File: config.mk
export PLATFORM = ihp-sg13g2
export DESIGN_NAME = loom_scan_ctrl_flat
export DESIGN_NICKNAME = d
export VERILOG_FILES = /design/src/rtl/loom_scan_ctrl_pkg.sv /design/src/rtl/loom_scan_ctrl_if.sv /design/src/rtl/loom_scan_ctrl_word_sreg.sv /design/src/rtl/loom_scan_ctrl.sv /design/src/flat_wrapper.sv
export SDC_FILE = /design/constraint.sdc
export NUM_CORES = 1
export LEC_CHECK = 0
export ABC_AREA = 1
export BUFFER_PORTS_ARGS = -buffer_cell sg13g2_buf_2
export CELL_PAD_IN_SITES_DETAIL_PLACEMENT = 1
export CELL_PAD_IN_SITES_GLOBAL_PLACEMENT = 1
export CORE_ASPECT_RATIO = 0.9
export CORE_UTILIZATION = 40
export CTS_CLUSTER_DIAMETER = 100
export DETAILED_ROUTE_END_ITERATION = 6
export HOLD_SLACK_MARGIN = 0.02
export MAX_ROUTING_LAYER = Metal4
export PLACE_DENSITY = 0.78
export RECOVER_POWER = 25
export SYNTH_ARGS = -nofsm -noshare
export SYNTH_HDL_FRONTEND = slang
export SYNTH_HIERARCHICAL = 1
export SYNTH_SLANG_ARGS = --single-unit
File: constraint.sdc
create_clock -name clk_i -period 2.47 [get_ports clk_i]
set_clock_uncertainty 0.05 [all_clocks]
set_input_delay 0.1235 -clock clk_i [delete_from_list [all_inputs] [get_ports clk_i]]
set_output_delay 0.1235 -clock clk_i [all_outputs]
set_load 0.01 [all_outputs]
File: src/rtl/loom_scan_ctrl_pkg.sv
`default_nettype none
// ============================================================================
//  Module      : loom_scan_pkg
//  Description : Shared types for the loom scan-chain controller. It holds the
//                host opcode and FSM state encodings and a width helper for
//                the in-word bit index.
//  Revision    : 1.0  initial release
// ============================================================================
package loom_scan_pkg;

    // Host opcodes carried on cmd_op_i
    typedef enum logic [1:0] {
        OP_NOP     = 2'd0,
        OP_DUMP    = 2'd1,
        OP_RESTORE = 2'd2,
        OP_SWAP    = 2'd3
    } scan_op_e;

    // Controller FSM states
    typedef enum logic [2:0] {
        ST_IDLE   = 3'd0,
        ST_FREEZE = 3'd1,
        ST_LOAD   = 3'd2,
        ST_SHIFT  = 3'd3,
        ST_PUSH   = 3'd4,
        ST_DONE   = 3'd5
    } scan_state_e;

    // The in-word index needs at least one bit, even when a word is a single bit
    function automatic int unsigned idx_width(input int unsigned w);
        return (w > 1) ? $clog2(w) : 1;
    endfunction

endpackage
`default_nettype wire

File: src/rtl/loom_scan_ctrl_if.sv
`default_nettype none
// ============================================================================
//  Module      : loom_scan_ctrl_if
//  Description : Host-side bus of the scan controller: the command channel,
//                the dump word stream (controller -> host) and the restore
//                word stream (host -> controller). Signal suffixes give the
//                direction as seen from the controller.
//  Ports       : none (bundle only)
//                modport master : host side (drives cmd, rd_ready, wr_*)
//                modport slave  : controller side
//  Revision    : 1.0  initial release
// ============================================================================
interface loom_scan_ctrl_if #(
    parameter int unsigned WORD_W = 32
);
    import loom_scan_pkg::*;

    logic              cmd_valid_i;
    logic              cmd_ready_o;
    scan_op_e          cmd_op_i;

    logic              rd_valid_o;
    logic              rd_ready_i;
    logic [WORD_W-1:0] rd_data_o;

    logic              wr_valid_i;
    logic              wr_ready_o;
    logic [WORD_W-1:0] wr_data_i;

    modport master (
        output cmd_valid_i, cmd_op_i, rd_ready_i, wr_valid_i, wr_data_i,
        input  cmd_ready_o, rd_valid_o, rd_data_o, wr_ready_o
    );

    modport slave (
        input  cmd_valid_i, cmd_op_i, rd_ready_i, wr_valid_i, wr_data_i,
        output cmd_ready_o, rd_valid_o, rd_data_o, wr_ready_o
    );

endinterface
`default_nettype wire

File: src/rtl/loom_scan_ctrl_word_sreg.sv
`default_nettype none
// ============================================================================
//  Module      : loom_scan_word_sreg
//  Description : WORD_W-bit right-shifting word register. Parallel load from
//                the restore stream; on each shift bit 0 leaves (feeding the
//                chain head) and the chain tail bit enters at the top, so the
//                same register both emits a restore word and captures a dump
//                word.
//  Ports       : clk_i, rst_ni    clock, async active-low reset
//                load_i/load_data_i  parallel load (wins over shift)
//                shift_i/ser_i    shift right, ser_i enters at bit WORD_W-1
//                ser_o            current bit 0
//                next_o           value the register takes on this edge
//  Revision    : 1.0  initial release
// ============================================================================
module loom_scan_word_sreg #(
    parameter int unsigned WORD_W = 32
) (
    input  logic              clk_i,
    input  logic              rst_ni,
    input  logic              load_i,
    input  logic [WORD_W-1:0] load_data_i,
    input  logic              shift_i,
    input  logic              ser_i,
    output logic              ser_o,
    output logic [WORD_W-1:0] next_o
);

    logic [WORD_W-1:0] sreg_q;
    logic [WORD_W-1:0] sreg_d;
    logic [WORD_W-1:0] w_shifted;

    generate
        if (WORD_W == 1) begin : g_single
            assign w_shifted = ser_i;
        end else begin : g_multi
            assign w_shifted = {ser_i, sreg_q[WORD_W-1:1]};
        end
    endgenerate

    always_comb begin
        sreg_d = sreg_q;
        if (load_i) begin
            sreg_d = load_data_i;
        end else if (shift_i) begin
            sreg_d = w_shifted;
        end
    end

    always_ff @(posedge clk_i or negedge rst_ni) begin
        if (!rst_ni) begin
            sreg_q <= '0;
        end else begin
            sreg_q <= sreg_d;
        end
    end

    assign ser_o  = sreg_q[0];
    assign next_o = sreg_d;

endmodule
`default_nettype wire

File: src/rtl/loom_scan_ctrl.sv
`default_nettype none
// ============================================================================
//  Module      : loom_scan_ctrl
//  Description : Scan-chain controller. On a host command it freezes the DUT
//                clock, shifts the whole chain once, dumps it as words,
//                restores it from words, or both (swap), then releases the
//                DUT clock.
//  Ports       : clk_i, rst_ni    clock, async active-low reset
//                bus (slave)      cmd / rd (dump) / wr (restore) streams
//                busy_o, done_o   status, done_o is a one-cycle pulse
//                dut_clk_en_o     DUT functional clock enable
//                scan_en_o        scan path select in the chain flops
//                scan_shift_o     chain advances one bit this cycle
//                scan_in_o        serial data to chain head
//                scan_out_i       serial data from chain tail
//  Revision    : 1.0  initial release
// ============================================================================
module loom_scan_ctrl
    import loom_scan_pkg::*;
#(
    parameter int unsigned CHAIN_LEN = 24,
    parameter int unsigned WORD_W    = 32
) (
    input  logic                    clk_i,
    input  logic                    rst_ni,
    loom_scan_ctrl_if.slave         bus,
    output logic                    busy_o,
    output logic                    done_o,
    output logic                    dut_clk_en_o,
    output logic                    scan_en_o,
    output logic                    scan_shift_o,
    output logic                    scan_in_o,
    input  logic                    scan_out_i
);

    localparam int unsigned CNT_W = $clog2(CHAIN_LEN + 1);
    localparam int unsigned IDX_W = idx_width(WORD_W);

    scan_state_e        state_q, state_d;
    logic [CNT_W-1:0]   bit_cnt_q;      // bits shifted so far in this pass
    logic [IDX_W-1:0]   idx_q;          // bit position within current word
    logic               dump_q;         // pass produces dump words
    logic               restore_q;      // pass consumes restore words
    logic [WORD_W-1:0]  rd_data_q;

    logic               w_accept;
    logic               w_last_in_word;
    logic               w_last_bit;
    logic               w_chain_end;
    logic               w_sreg_ser;
    logic [WORD_W-1:0]  w_sreg_next;
    logic [IDX_W-1:0]   w_align;

    assign w_accept       = (state_q == ST_IDLE) && bus.cmd_valid_i;
    assign w_last_in_word = (idx_q == IDX_W'(WORD_W - 1));
    assign w_last_bit     = (bit_cnt_q == CNT_W'(CHAIN_LEN - 1));
    assign w_chain_end    = (bit_cnt_q == CNT_W'(CHAIN_LEN));
    // A short final word sits in the upper bits of the shift register; move
    // it down so bit k is the k-th bit of the word and padding reads 0.
    assign w_align        = IDX_W'(WORD_W - 1) - idx_q;

    loom_scan_word_sreg #(
        .WORD_W (WORD_W)
    ) u_sreg (
        .clk_i       (clk_i),
        .rst_ni      (rst_ni),
        .load_i      ((state_q == ST_LOAD) && bus.wr_valid_i),
        .load_data_i (bus.wr_data_i),
        .shift_i     (state_q == ST_SHIFT),
        .ser_i       (scan_out_i),
        .ser_o       (w_sreg_ser),
        .next_o      (w_sreg_next)
    );

    // State register
    always_ff @(posedge clk_i or negedge rst_ni) begin
        if (!rst_ni) begin
            state_q <= ST_IDLE;
        end else begin
            state_q <= state_d;
        end
    end

    // Next-state logic
    always_comb begin
        state_d = state_q;
        case (state_q)
            ST_IDLE: begin
                if (bus.cmd_valid_i) begin
                    state_d = (bus.cmd_op_i == OP_NOP) ? ST_DONE : ST_FREEZE;
                end
            end
            ST_FREEZE: state_d = restore_q ? ST_LOAD : ST_SHIFT;
            ST_LOAD: begin
                if (bus.wr_valid_i) begin
                    state_d = ST_SHIFT;
                end
            end
            ST_SHIFT: begin
                if (w_last_in_word || w_last_bit) begin
                    if (dump_q) begin
                        state_d = ST_PUSH;
                    end else if (w_last_bit) begin
                        state_d = ST_DONE;
                    end else begin
                        state_d = ST_LOAD;
                    end
                end
            end
            ST_PUSH: begin
                if (bus.rd_ready_i) begin
                    if (w_chain_end) begin
                        state_d = ST_DONE;
                    end else if (restore_q) begin
                        state_d = ST_LOAD;
                    end else begin
                        state_d = ST_SHIFT;
                    end
                end
            end
            ST_DONE: state_d = ST_IDLE;
            default: state_d = ST_IDLE;
        endcase
    end

    // Outputs are decoded from state so an asynchronous reset returns them
    // to their idle values immediately.
    always_comb begin
        bus.cmd_ready_o = (state_q == ST_IDLE);
        busy_o          = (state_q != ST_IDLE);
        done_o          = (state_q == ST_DONE);
        dut_clk_en_o    = !((state_q == ST_FREEZE) || (state_q == ST_LOAD) ||
                            (state_q == ST_SHIFT)  || (state_q == ST_PUSH));
        scan_en_o       = (state_q == ST_LOAD) || (state_q == ST_SHIFT) ||
                          (state_q == ST_PUSH);
        scan_shift_o    = (state_q == ST_SHIFT);
        bus.rd_valid_o  = (state_q == ST_PUSH);
        bus.wr_ready_o  = (state_q == ST_LOAD);
        bus.rd_data_o   = rd_data_q;
        // Restore data comes from the word register. A pure dump recirculates
        // the live tail bit, so the bit leaving the chain re-enters on the
        // same shift edge and the chain ends the pass unchanged.
        scan_in_o       = restore_q ? w_sreg_ser
                                    : ((state_q == ST_SHIFT) && scan_out_i);
    end

    // Counters, opcode flags and dump word capture
    always_ff @(posedge clk_i or negedge rst_ni) begin
        if (!rst_ni) begin
            bit_cnt_q <= '0;
            idx_q     <= '0;
            dump_q    <= 1'b0;
            restore_q <= 1'b0;
            rd_data_q <= '0;
        end else begin
            if (w_accept) begin
                bit_cnt_q <= '0;
                idx_q     <= '0;
                dump_q    <= (bus.cmd_op_i == OP_DUMP) || (bus.cmd_op_i == OP_SWAP);
                restore_q <= (bus.cmd_op_i == OP_RESTORE) || (bus.cmd_op_i == OP_SWAP);
            end
            if (state_q == ST_SHIFT) begin
                bit_cnt_q <= bit_cnt_q + CNT_W'(1);
                idx_q     <= w_last_in_word ? '0 : idx_q + IDX_W'(1);
                if (dump_q && (w_last_in_word || w_last_bit)) begin
                    rd_data_q <= w_sreg_next >> w_align;
                end
            end
        end
    end

endmodule
`default_nettype wire

File: src/flat_wrapper.sv
// flat-port wrapper written by rule: the top's interface ports become plain ports
module loom_scan_ctrl_flat import loom_scan_pkg::*;
#(
    parameter int unsigned CHAIN_LEN = 24,
    parameter int unsigned WORD_W    = 32
)
  (clk_i, rst_ni, busy_o, done_o, dut_clk_en_o, scan_en_o, scan_shift_o, scan_in_o, scan_out_i, bus_cmd_valid_i, bus_cmd_op_i, bus_rd_ready_i, bus_wr_valid_i, bus_wr_data_i, bus_cmd_ready_o, bus_rd_valid_o, bus_rd_data_o, bus_wr_ready_o);
  loom_scan_ctrl_if #(.WORD_W(WORD_W)) bus_i ();
  input  logic clk_i;
  input  logic rst_ni;
  output logic busy_o;
  output logic done_o;
  output logic dut_clk_en_o;
  output logic scan_en_o;
  output logic scan_shift_o;
  output logic scan_in_o;
  input  logic scan_out_i;
  input wire logic [$bits(bus_i.cmd_valid_i)-1:0] bus_cmd_valid_i;
  input wire logic [$bits(bus_i.cmd_op_i)-1:0] bus_cmd_op_i;
  input wire logic [$bits(bus_i.rd_ready_i)-1:0] bus_rd_ready_i;
  input wire logic [$bits(bus_i.wr_valid_i)-1:0] bus_wr_valid_i;
  input wire logic [$bits(bus_i.wr_data_i)-1:0] bus_wr_data_i;
  output wire logic [$bits(bus_i.cmd_ready_o)-1:0] bus_cmd_ready_o;
  output wire logic [$bits(bus_i.rd_valid_o)-1:0] bus_rd_valid_o;
  output wire logic [$bits(bus_i.rd_data_o)-1:0] bus_rd_data_o;
  output wire logic [$bits(bus_i.wr_ready_o)-1:0] bus_wr_ready_o;
  assign bus_i.cmd_valid_i = bus_cmd_valid_i;
  assign bus_i.cmd_op_i = bus_cmd_op_i;
  assign bus_i.rd_ready_i = bus_rd_ready_i;
  assign bus_i.wr_valid_i = bus_wr_valid_i;
  assign bus_i.wr_data_i = bus_wr_data_i;
  assign bus_cmd_ready_o = bus_i.cmd_ready_o;
  assign bus_rd_valid_o = bus_i.rd_valid_o;
  assign bus_rd_data_o = bus_i.rd_data_o;
  assign bus_wr_ready_o = bus_i.wr_ready_o;
  loom_scan_ctrl #(.CHAIN_LEN(CHAIN_LEN), .WORD_W(WORD_W)) u_core (.clk_i(clk_i), .rst_ni(rst_ni), .bus(bus_i), .busy_o(busy_o), .done_o(done_o), .dut_clk_en_o(dut_clk_en_o), .scan_en_o(scan_en_o), .scan_shift_o(scan_shift_o), .scan_in_o(scan_in_o), .scan_out_i(scan_out_i));
endmodule
* Yosys cells after proc, flatten, opt, wreduce, memory -nomap -nowiden
Index checks and enable logic that the tools add are counted.
** Storage, ports and cells
- Register bits :: 79
- Output and inout port bits :: 41
- Logic and storage cells :: 62
** Operators by class
- Add/subtract/negate cells :: 3
- Equality and inequality tests :: 15
- Shift operators :: 1
- Mux-type cells :: 17
- Reductions and logical operators :: 19
** Operators with widths (count)
- two-way mux 32 bit :: 2
- right shift 32 x 5 -> 32 bit :: 1
- two-way mux 3 bit :: 8
- two-way mux 5 bit :: 4
- == test 5 bit, second input constant :: 3
- case mux 3 bit (5 select lines) :: 1
- adder 5 x 1 -> 5 bit, second input constant :: 2
- logical OR 1 bit :: 8
- == test 3 x 2 -> 1 bit, second input constant :: 2
- == test 3 bit, second input constant :: 2
- inequality test 2 bit, second input constant :: 3
- subtractor 5 bit, first input constant :: 1
- == test 2 bit, second input constant :: 2
- logical AND 1 bit :: 4
- AND reduction 4 bit :: 1
- == test 3 x 1 -> 1 bit, second input constant :: 1
- logical NOT 3 bit :: 1
- nonzero test 3 bit :: 1
- == test 2 x 1 -> 1 bit, second input constant :: 1
- logical NOT 2 bit :: 1
- two-way mux 1 bit :: 2
- inequality test 2 x 1 -> 1 bit, second input constant :: 1
- AND reduction 2 bit :: 1
- nonzero test 2 bit :: 1
- logical NOT 1 bit :: 1

* Longest topological paths before layout
Gate-level depths: netlist of run 1.
- Depth after elaboration :: 5
- Gate-level depth with buffers :: 20
- Mapped depth without buffers :: 16

* Cells and area by module
Netlist of run 1, hierarchy kept.
** By module, submodules not included
- loom_scan_ctrl :: instances 1, cells an instance 555, area an instance 6709.5 um^2, seq. area each 2302.5 um^2
- loom_scan_word_sreg :: instances 1, cells an instance 240, area an instance 3904.6 um^2, seq. area each 1567.6 um^2

* Worst setup path before layout of run 1
Ideal clock, no wire load.
- Kind :: register -> register
- Start :: register u_core.state_q[1]
- End :: register u_core.rd_data_q[8], in the netlist u_core/bus.rd_data_o[8]
- Library setup time :: 119 ps
- Arrival time :: 1614 ps
- Data required time :: 2301 ps
- Slack :: 687 ps
- Cell stages (with the launch flop) :: 21
- Period minus slack after synthesis :: 1783 ps
- Cells stage by stage :: dfrbpq_1 buf_8 inv_4 nor2_2 nand2_2 inv_1 buf_2 buf_16 buf_8 nand2_1 nand2_1 nor2b_1 nor2b_1 nand2_1 nand3_1 nand3_1 nand2_1 nand3_1 nand2_1 nor2_1 nor2b_1
** Between the ends
- Cells in the longest elaborated chain, start to end :: 4
- Elaborated cells on any way between the ends :: 7
- Those cells by class :: eq/ne: 2; shift: 1; mux: 2; reduce/logical: 2
** RTL lines
- start, declared :: RTL line loom_scan_ctrl.sv:39 : scan_state_e state_q, state_d;
- start signal, assigned :: RTL line loom_scan_ctrl.sv:80 : state_q <= state_d;
- == test 3 x 2 -> 1 bit
- net scan_shift_o :: RTL line flat_wrapper.sv:15 : output logic scan_shift_o;
- two-way mux 32 bit :: RTL line loom_scan_ctrl_word_sreg.sv:45 : end else if (shift_i) begin
- two-way mux 32 bit :: RTL line loom_scan_ctrl_word_sreg.sv:43 : if (load_i) begin
- net u_core.w_sreg_next[31] :: RTL line loom_scan_ctrl.sv:51 : logic [WORD_W-1:0] w_sreg_next;
- right shift 32 x 5 -> 32 bit :: RTL line loom_scan_ctrl.sv:166 : rd_data_q <= w_sreg_next >> w_align;
- end signal, assigned :: RTL line loom_scan_ctrl.sv:166
- end, declared :: RTL line loom_scan_ctrl.sv:44 : logic [WORD_W-1:0] rd_data_q;
The timed path passes the listed nets, and every way through them passes these cells.
A chain may end at the register's enable or synchronous reset.

* Final worst setup path of run 1
- Start :: register u_core.state_q[0]
- End :: register u_core.rd_data_q[2], in the netlist u_core/bus.rd_data_o[2]
** Between the ends
- Cells in the longest elaborated chain, start to end :: 4
- Elaborated cells on any way between the ends :: 7
- Those cells by class :: eq/ne: 2; shift: 1; mux: 2; reduce/logical: 2
** RTL lines (RTL line)
- == test 3 x 2 -> 1 bit, on equally long branches :: loom_scan_ctrl.sv:69, loom_scan_ctrl.sv:67
- two-way mux 32 bit / logical AND 1 bit (equally long branches) :: loom_scan_ctrl_word_sreg.sv:45, loom_scan_ctrl.sv:67
- two-way mux 32 bit * :: loom_scan_ctrl_word_sreg.sv:43
- net u_core.w_sreg_next[20] :: loom_scan_ctrl.sv:51
- right shift 32 x 5 -> 32 bit * :: loom_scan_ctrl.sv:166
The timed path passes the listed nets; every way through them passes the cells marked *.

==> flow_metrics.tcl, run 1 <==
set metrics [dict create \
    routed.top_layer "Metal4" \
    vias 5640 \
    wl_metal4_um 414 \
    status "finished with violations" \
    cts_max_level 4 \
    die_w_um 207 \
    critical_path.max_fanout 8 \
    nWellTaps 0 \
    cp_data_arrival_time_ns 2.23 \
    irDropWorstVdd_mv 10.9 \
    critPathLaunchType "register" \
    antenna_found_initial 0 \
    holdWs_ns 0.0393 \
    final_cells 938 \
    core_area_sq_um 25900 \
    violations "max-fanout violations" \
    drv_fanout 1 \
    routedWlPerCell_um 27.0 \
    clkTransAtPathRegs_ns 0.03 \
    fin_crit_sh_pct 85.5 \
    path_class "register to register" \
    io_pins 81 \
    tritoncts "done" \
    avgSynthCellArea_sq_um 13.4 \
    synthCells 795 \
    ys_top_cells_by_area "dfrbpq_1 (36%), nand3_1 (17%), nand2_1 (13%)" \
    fin_util_pct 46.6 \
    dp.cells 903 \
    fin_nets 979 \
    grt_pass1_vias 6134 \
    numPortBuffers 80 \
    hold_class "primary input to register" \
    critPathCaptureType "register" \
    drv_slew 0 \
    die_area_sq_um 39200 \
    worstMarginPinSlew_ns 0.338 \
    dp_hpwl_um 20200 \
    insertion_delay_ns 0.31 \
    setup_tns_ns 0 \
    power_mw 7.74 \
    yosys_warnings 5 \
    rsz0062_at_grt "false" \
    leakagePower_nw 841 \
    post-synth-top-count-cell "nand3_1" \
    worstPathRequired_ns 2.58 \
    viasPerCell 6.01 \
    postCtsSetupBuffers 0 \
    cts_buffer_depth 2 \
    netlist_area_sq_um 10600 \
    cellPowerDensity_nw_per_um2 641 \
    clockRootBuffer "buf_8" \
    yosys_register_bits 79 \
    yosys.area.top_type "dfrbpq_1" \
    route.metal3.wl_um 12300 \
    wirelength_um 25300 \
    wl_metal2_um 12700 \
    start_util_pct 41.0 \
    min_period_ns 2.11 \
    syn-num-nets 835 \
    hold_viol 0 \
    synth-seq-area-share_pct 36.5 \
    cts_num_sinks 79 \
    synthFlopType "dfrbpq_1" \
    track_usage_pct 12.3 \
    slew_headroom_pct 86.5 \
    place_congestion 0.650 \
    grt_max_degree 17 \
    drive_gt1_share_pct 19.5 \
    n_antenna_cell 0 \
    ys_types 28 \
    grt_pass1_wl_um 40000 \
    rows 40 \
    final-setup-viol-count 0 \
    drt_pass1_iterations 4 \
    drc_errors 0 \
    synth_commonest_cells "nand3_1 (199), nand2_1 (183), dfrbpq_1 (79), nor2b_2 (60), nand2b_1 (36)" \
    die_h_um 190 \
    overflow 0 \
    cts_buffers 17 \
    cts_resized 0 \
    fmax_ghz 0.473 \
    area_delta_synth_final_pct 13.8 \
    drt_iter0_markers 290 \
    ant_nets 0 \
    maxCapViolations 0 \
    yosysTopAreaCellShare_pct 36.5 \
]
-- where the power goes --
part	switching (mW)	total (mW)	internal, mW
Combinational	2.38	3.85	1.47
Clock	0.424	1.40	0.970
Sequential	0.195	2.50	2.30
Total	3.00	7.74	4.74
-- metrics by stage --
| step | setup slack [ns] | instance area [sq um] |
|---|---|---|
| 2_1_floorplan | 0.687 | 10600 |
| 3_3_place_gp | 0.384 | 11100 |
| 3_5_place_dp | 0.344 | 11100 |
| 4_1_cts | 0.301 | 12000 |
| 5_1_grt | 0.0673 | 12100 |
| 6_report | 0.358 | 12100 |
-- state kept, by name, summed over array words and instances, names as in the netlist --
register / cells
u_core/bit_cnt_q: 5
u_core/bus.rd_data_o: 32
u_core/dump_q: 1
u_core/idx_q: 5
u_core/restore_q: 1
u_core/state_q: 3
u_core/u_sreg/sreg_q: 32
-- critical path, cell delays in order (launching register included) --
cell and delay (ns):
dfrbpq_1 0.22, nor2_2 0.09, inv_1 0.08, nor3_1 0.10, buf_2 0.21, buf_1 0.23, buf_1 0.19, nand2b_1 0.11
nor2b_2 0.11, nand2_1 0.06, nand3_1 0.12, nand3_1 0.10, nand3_1 0.12, nand3_1 0.09, nand3_1 0.11
-- cells by family after synthesis --
family                 count (synthesis)  synth area share (%)
AND/OR/NAND/NOR                      572                  48.2
buffers and inverters                 91                  10.6
flip-flops                            79                  36.5
AO/OA/AOI/OAI                         53                  4.67
-- cells in the final DEF (no fill, tap or decap) --
cell type      count
buf_4              1
o21ai_1           33
a22oi_1            4
nor2_1            26
buf_1            105
or2_1              1
inv_4              1
nor2b_1           10
inv_16             1
nor3_2             1
a21o_1             2
nand2b_1          36
dlygate4sd3_1     17
nand4_1            4
nor3_1             8
inv_8              1
nor2_2             8
inv_1             33
buf_16            16
nand3_1          199
nor2b_2           60
nand2_2           35
dfrbpq_1          79
inv_2              4
nand2_1          183
and2_1             1
buf_8              3
buf_2             52
a21oi_1           14
-- what timing repair did --
item | 4_1_cts | 5_1_grt
setup endpoints to repair | 0 | 0
hold buffers | 10 | 7
hold endpoints to repair | 13 | 7
-- routing by layer --
layer / track usage [%] / vias up
Metal2: 20.4 / 2613
Metal4: 0 / 0
Metal5: - / -
Metal1: - / 2955
Metal3: 15.5 / 72
-- path summary, 6_finish.rpt --
path                                               start                        to  slack [ns]  depth (start not counted)
worst max-delay path                   u_core/state_q[0]   u_core/bus.rd_data_o[2]        0.36                         14
worst min-delay path                   bus_wr_data_i[15]  u_core/u_sreg/sreg_q[15]        0.04                          3
worst max register to register         u_core/state_q[0]   u_core/bus.rd_data_o[2]        0.36                         14
worst min register to register  u_core/bus.rd_data_o[20]  u_core/bus.rd_data_o[20]        0.25                          2
max in group asynchronous                         rst_ni   u_core/u_sreg/sreg_q[8]        1.29                          4
min in group asynchronous                         rst_ni  u_core/bus.rd_data_o[24]        0.46                          2
-- cell type report --
class | count | area, sq um
Sequential cell | 79 | 3870
Clock buffer | 17 | 749
Fill cell | 1914 | 13800
Multi-Input combinational cell | 625 | 5620
Timing Repair Buffer | 177 | 1570
Clock inverter | 1 | 5.44
Inverter | 39 | 267
No activity file was read; power rests on OpenSTA's default activity.
==> run 2, diff against run 1 <==
--- a/config.mk
+++ b/config.mk
@@ -7,15 +7,13 @@
 export LEC_CHECK = 0
 export ABC_AREA = 1
 export BUFFER_PORTS_ARGS = -buffer_cell sg13g2_buf_2
-export CELL_PAD_IN_SITES_DETAIL_PLACEMENT = 1
-export CELL_PAD_IN_SITES_GLOBAL_PLACEMENT = 1
 export CORE_ASPECT_RATIO = 0.9
 export CORE_UTILIZATION = 40
 export CTS_CLUSTER_DIAMETER = 100
 export DETAILED_ROUTE_END_ITERATION = 6
 export HOLD_SLACK_MARGIN = 0.02
 export MAX_ROUTING_LAYER = Metal4
-export PLACE_DENSITY = 0.78
+export PLACE_DENSITY = 0.64
 export RECOVER_POWER = 25
 export SYNTH_ARGS = -nofsm -noshare
 export SYNTH_HDL_FRONTEND = slang
==> run 2 against run 1 <==
  * The run still ends with max-fanout violations unresolved
  * Non-clock buffer count increased by 7
  * Power decreased by 1.9%
  * Utilization increased by 0.19 points
  * Combinational power decreased by 3%
  * Maximum frequency decreased by 3.4%
  * Largest power group unchanged
==> flow_metrics.tcl, run 2 (synthesis results as in run 1) <==
set metrics [dict create \
    status "finished with violations" \
    violations "max-fanout violations" \
    fin_nets 986 \
    rsz0062_at_grt "false" \
    fin_ws_ns 0.284 \
    cellPowerDensity_nw_per_um2 626 \
    drive_gt1_share_pct 19.9 \
    tritoncts "done" \
    regToRegSetupSlack_ns 0.28 \
    drv_fanout 1 \
    path_class "register to register" \
    path_cells "inv_4 > nor2_2 > nand2_2 > inv_1 > buf_2 > buf_1 > nand2_1 > nand2_1 > nor2b_2 > nor2b_2 > nand2_1 > nand3_1 > nand3_1 > nand3_1 > nand2_1 > nor2b_1 > nor2_1 > nor2b_1" \
    cts_resized 0 \
    start_util_pct 41.0 \
    fin_crit_sh_pct 88.5 \
    leakagePower_nw 920 \
    reg2reg_depth 18 \
    critical_path.max_fanout 8 \
    wirelength_um 22700 \
    nWellTaps 0 \
    io_pins 81 \
    timing.rr.start "u_core/state_q[1]" \
    min_path_cells 3 \
    final_common_cell "nand3_1" \
    clockRootBuffer "buf_8" \
    hold_viol 0 \
    cp_slowest_stage_delay_ns 0.27 \
    routedWlPerCell_um 24.0 \
    grt_pass1_vias 5786 \
    drt_pass1_iterations 4 \
    final_cell_mix "nand3_1 (199), nand2_1 (183), buf_1 (105), dfrbpq_1 (79), nor2b_2 (60)" \
    numPortBuffers 80 \
    critPathCaptureType "register" \
    cts_max_level 4 \
    maxCapViolations 0 \
    viasPerCell 5.95 \
    irDropWorstVdd_mv 27.5 \
    crit_family "simple AND/OR/NAND/NOR gates" \
    fin_util_pct 46.8 \
    track_usage_pct 10.9 \
    die_area_sq_um 39200 \
    die_h_um 190 \
    min_to "u_core/u_sreg/sreg_q[4]" \
    vias 5620 \
    fmax_ghz 0.458 \
    rows 40 \
    crit_buf_inv 4 \
    area_delta_synth_final_pct 14.3 \
    die_w_um 207 \
    clkTransAtPathRegs_ns 0.03 \
    n_antenna_cell 0 \
    hold_class "primary input to register" \
    grt_pass1_wl_um 36000 \
    fillCellCount 1648 \
    cts_num_sinks 79 \
    slowest_stage "inv_1" \
    overflow 0 \
    final-setup-viol-count 0 \
    drt_iter0_markers 260 \
    place_congestion 0.643 \
    worstMarginPinSlew_ns 0.290 \
    drc_errors 0 \
    crit_top_cell "nand2_1" \
    cts_buffers 17 \
    insertion_delay_ns 0.31 \
    multi_input_area_sq_um 5620 \
    hold_start "bus_wr_data_i[4]" \
    setup_tns_ns 0 \
    min_period_ns 2.19 \
    slew_headroom_pct 88.4 \
    dp_slack_ns 0.324 \
    r2r_end "u_core/bus.rd_data_o[8]" \
    holdWs_ns 0.0410 \
    cp_data_arrival_time_ns 2.31 \
    cts_buffer_depth 2 \
    seq_area_sq_um 3870 \
    dp_hpwl_um 18400 \
    critPathLaunchType "register" \
    grt_max_degree 17 \
    worstPathRequired_ns 2.59 \
    core_area_sq_um 25900 \
    antenna_found_initial 0 \
    ant_nets 0 \
    drv_slew 0 \
]
[run 2: routing by layer]
| metal | routed length, um | track usage, % | vias to the layer above | share of wire, % |
|---|---|---|---|---|
| Metal5 | 0 | - | - | 0 |
| Metal4 | 526 | 0.0560 | 0 | 2.3 |
| Metal3 | 11100 | 13.9 | 70 | 49 |
| Metal2 | 11100 | 17.9 | 2582 | 49 |
| Metal1 | - | - | 2968 | - |
[run 2: layout make-up]
| type | count | area share (%) |
|---|---|---|
| clock buffer | 17 | 6.18 |
| inverter | 39 | 2.20 |
| timing repair buffer | 184 | 13.4 |
| clock inverter | 1 | 0.0449 |
| sequential | 79 | 31.9 |
| multi-input combinational | 625 | 46.3 |
[run 2: worst max-delay path by stage]
stage,startpoint,to,slack [ns],cells after the start
detailed placement,u_core/state_q[1],u_core/bus.rd_data_o[8],0.32,18
finish,u_core/state_q[1],u_core/bus.rd_data_o[8],0.28,18
global placement,u_core/state_q[1],u_core/bus.rd_data_o[8],0.33,18
CTS,u_core/state_q[1],u_core/bus.rd_data_o[8],0.30,18
floorplan,u_core/state_q[1],u_core/bus.rd_data_o[8],0.69,20
global route,u_core/state_q[1],u_core/bus.rd_data_o[8],0.07,18
[run 2: power by group]
part | switching (mW) | internal [mW]
sequential | 0.184 | 2.30
clock | 0.408 | 0.970
combinational | 2.29 | 1.44
[run 2: through the flow]
step,area (sq um),power (mW),instances
finish,12100,7.60,945
floorplan,10600,5.62,795
global route,12100,8.16,945
global placement,11100,6.14,908
detailed placement,11100,6.19,908
CTS,12000,7.60,932
[run 2: what timing repair did]
item	4_1_cts	5_1_grt
hold buffers	6	13
hold endpoints to repair	6	13
setup buffers	0	0
endpoints found under the setup margin	0	0
[run 2: worst min-delay path: stages]
cell,delay [ns]
buf_2,0.05
nand2b_1,0.07
nor2b_2,0.09
==> run 3, diff against run 2 <==
--- a/config.mk
+++ b/config.mk
@@ -5,7 +5,6 @@
 export SDC_FILE = /design/constraint.sdc
 export NUM_CORES = 1
 export LEC_CHECK = 0
-export ABC_AREA = 1
 export BUFFER_PORTS_ARGS = -buffer_cell sg13g2_buf_2
 export CORE_ASPECT_RATIO = 0.9
 export CORE_UTILIZATION = 40
==> run 3 against run 2 <==
  * Cell area decreased by 5.5%
  * Via count decreased by 20%
  * Non-clock buffer count decreased by 24
  * Clock power about the same
  * The flow still finishes with violations (max-fanout violations)
  * Worst setup slack improved by 0.014 ns
  * Sequential share of layout area increased by 1.8 points
  * Sequential cell count unchanged
  * First-iteration DRC count increased by 35%
  * Power increased by 6.2%
==> flow_metrics.tcl, run 3 <==
set metrics [dict create \
    status "finished with violations" \
    violations "max-fanout violations" \
    start_util_pct 40.8 \
    cts_resized 0 \
    critical_path.max_fanout 8 \
    avgSynthCellArea_sq_um 18.5 \
    place_congestion 0.612 \
    crit_end "u_core/bus.rd_data_o[18]" \
    wirelength_um 20900 \
    yosys.area.top_type "dfrbpq_1" \
    cts_max_level 4 \
    grt_max_degree 17 \
    clkTransAtPathRegs_ns 0.03 \
    insertion_delay_ns 0.30 \
    slew_headroom_pct 76.2 \
    power_frac_seq_pct 30.9 \
    syn-num-nets 580 \
    antenna_found_initial 0 \
    synth_commonest_cells "mux2_1 (120), dfrbpq_1 (79), o21ai_1 (55), nand2_1 (30), inv_1 (28)" \
    grt_pass1_wl_um 32400 \
    timing.rr.start "u_core/state_q[1]" \
    fin_crit_sh_pct 87.9 \
    routedWlPerCell_um 31.2 \
    critPathLaunch "u_core/state_q[1]" \
    postCtsSetupBuffers 0 \
    drt_pass1_iterations 4 \
    ys_top_cells_by_area "dfrbpq_1 (39%), mux2_1 (22%), mux4_1 (7.2%)" \
    ys_types 34 \
    numPortBuffers 80 \
    die_w_um 202 \
    cts_num_sinks 79 \
    grt_pass1_vias 4746 \
    hold_class "primary input to register" \
    overflow 0 \
    drc_errors 0 \
    leakagePower_nw 888 \
    cellPowerDensity_nw_per_um2 703 \
    cts_buffer_depth 2 \
    final-setup-viol-count 0 \
    min_period_ns 2.17 \
    final_cell_mix "mux2_1 (120), buf_2 (82), dfrbpq_1 (79), buf_1 (60), o21ai_1 (55)" \
    setup_tns_ns 0 \
    fin_nets 709 \
    maxCapViolations 0 \
    core_area_sq_um 24500 \
    track_usage_pct 10.6 \
    io_pins 81 \
    synthCells 540 \
    irDropWorstVdd_mv 18.4 \
    power_switching_mw 2.67 \
    drive_gt1_share_pct 16.8 \
    reg2reg_depth 11 \
    ant_nets 0 \
    n_antenna_cell 0 \
    drv_slew 0 \
    fin_area_sq_um 11500 \
    post-synth-top-count-cell "mux2_1" \
    ctsHoldBuffers 13 \
    r2r_end "u_core/bus.rd_data_o[18]" \
    yosys_register_bits 79 \
    synthFlopType "dfrbpq_1" \
    die_area_sq_um 37300 \
    critPathCaptureType "register" \
    viasPerCell 6.76 \
    hold_start "bus_wr_data_i[29]" \
    critPathLaunchType "register" \
    nWellTaps 0 \
    cp_data_arrival_time_ns 2.30 \
    regToRegSetupSlack_ns 0.30 \
    tritoncts "done" \
    final_common_cell "mux2_1" \
    path_class "register to register" \
    switching_share_pct 33.1 \
    drv_fanout 1 \
    rsz0062_at_grt "false" \
    intPower_mw 5.40 \
    fmax_ghz 0.460 \
    power_frac_comb_pct 51.9 \
    cts_buffers 17 \
    vias 4515 \
    rows 39 \
    worstMarginPinSlew_ns 0.596 \
    synth-seq-area-share_pct 38.7 \
    placed_cell_area_sq_um 10500 \
    yosys_warnings 5 \
    area_delta_synth_final_pct 14.7 \
    p_clk_share_pct 17.2 \
    worstPathRequired_ns 2.60 \
    hold_viol 0 \
    drt_iter0_markers 352 \
    die_h_um 185 \
    yosysTopAreaCellShare_pct 38.7 \
    netlist_area_sq_um 9990 \
    clockRootBuffer "buf_8" \
    dp_hpwl_um 16700 \
]
## run 3: changes by cell type after synthesis, sizes merged, moves of 10 or more
cell and delta:
nand2 -187, mux4 +19, a22oi +18, nand3 -182, nand2b -30, a21oi +10
o21ai +22, nor2b -61, nor2 -11, and2 +16, mux2 +122
## run 3: cell families (layout without fill, tap and decap cells)
group,after synthesis,count (layout),synth area share (%)
flops,79,79,38.7
mux,141,141,29.4
xor+xnor,1,1,0.145
compound gates,115,115,11.5
simple gates,124,124,10.9
buf+inv,80,208,9.35
## run 3: metal layers
layer | global-route usage (%) | up-vias | routed length, um
Metal1 | - | 2275 | -
Metal2 | 19.4 | 2133 | 11000
Metal3 | 11.9 | 107 | 9330
Metal4 | 0.0735 | 0 | 537
Metal5 | - | - | 0
## run 3: power groups by stage
stage | registers (mW) | clock network (mW) | logic [mW]
3_5_place_dp | 2.50 | 0 | 4.12
5_1_grt | 2.53 | 1.46 | 4.53
6_report | 2.49 | 1.39 | 4.18
3_3_place_gp | 2.49 | 0 | 4.04
4_1_cts | 2.49 | 1.41 | 4.16
2_1_floorplan | 2.41 | 0 | 3.53
## run 3: stage by stage
step | util [%] | setup WS (ns) | std cells | hold WS, ns | power (mW)
floorplan | - | 0.468 | 540 | 0.155 | 5.94
global placement | 42.8 | 0.421 | 635 | 0.237 | 6.53
detailed placement | 42.8 | 0.347 | 635 | 0.239 | 6.62
CTS | 46.7 | 0.306 | 666 | 0.0244 | 8.06
global route | 46.8 | 0.148 | 668 | 0.0240 | 8.52
finish | 46.8 | 0.298 | 668 | 0.0355 | 8.07
## run 3: worst min path at each step
| stage | end | slack [ns] | depth (start not counted) |
|---|---|---|---|
| floorplan | u_core/state_q[2] | 0.15 | 1 |
| detailed placement | u_core/bus.rd_data_o[14] | 0.24 | 2 |
| global route | u_core/u_sreg/sreg_q[26] | 0.02 | 2 |
| finish | u_core/u_sreg/sreg_q[29] | 0.04 | 2 |
| CTS | u_core/u_sreg/sreg_q[28] | 0.02 | 2 |
| global placement | u_core/bus.rd_data_o[14] | 0.24 | 2 |
## run 3: worst max-delay path, cell delays in order (launching register included)
cell	delay, ns
dfrbpq_1	0.26
nand2b_1	0.11
nor2_1	0.10
and2_1	0.24
buf_2	0.21
mux2_1	0.19
mux2_1	0.14
nand2_1	0.11
o21ai_1	0.35
mux2_1	0.19
a22oi_1	0.05
inv_1	0.05
## run 3: layout make-up
cell class                      instances  area, sq um
Fill cell                            1447        13000
Multi-Input combinational cell        381         5190
Sequential cell                        79         3870
Timing Repair Buffer                  160         1490
Clock buffer                           17          749
Inverter                               30          167
Clock inverter                          1         5.44
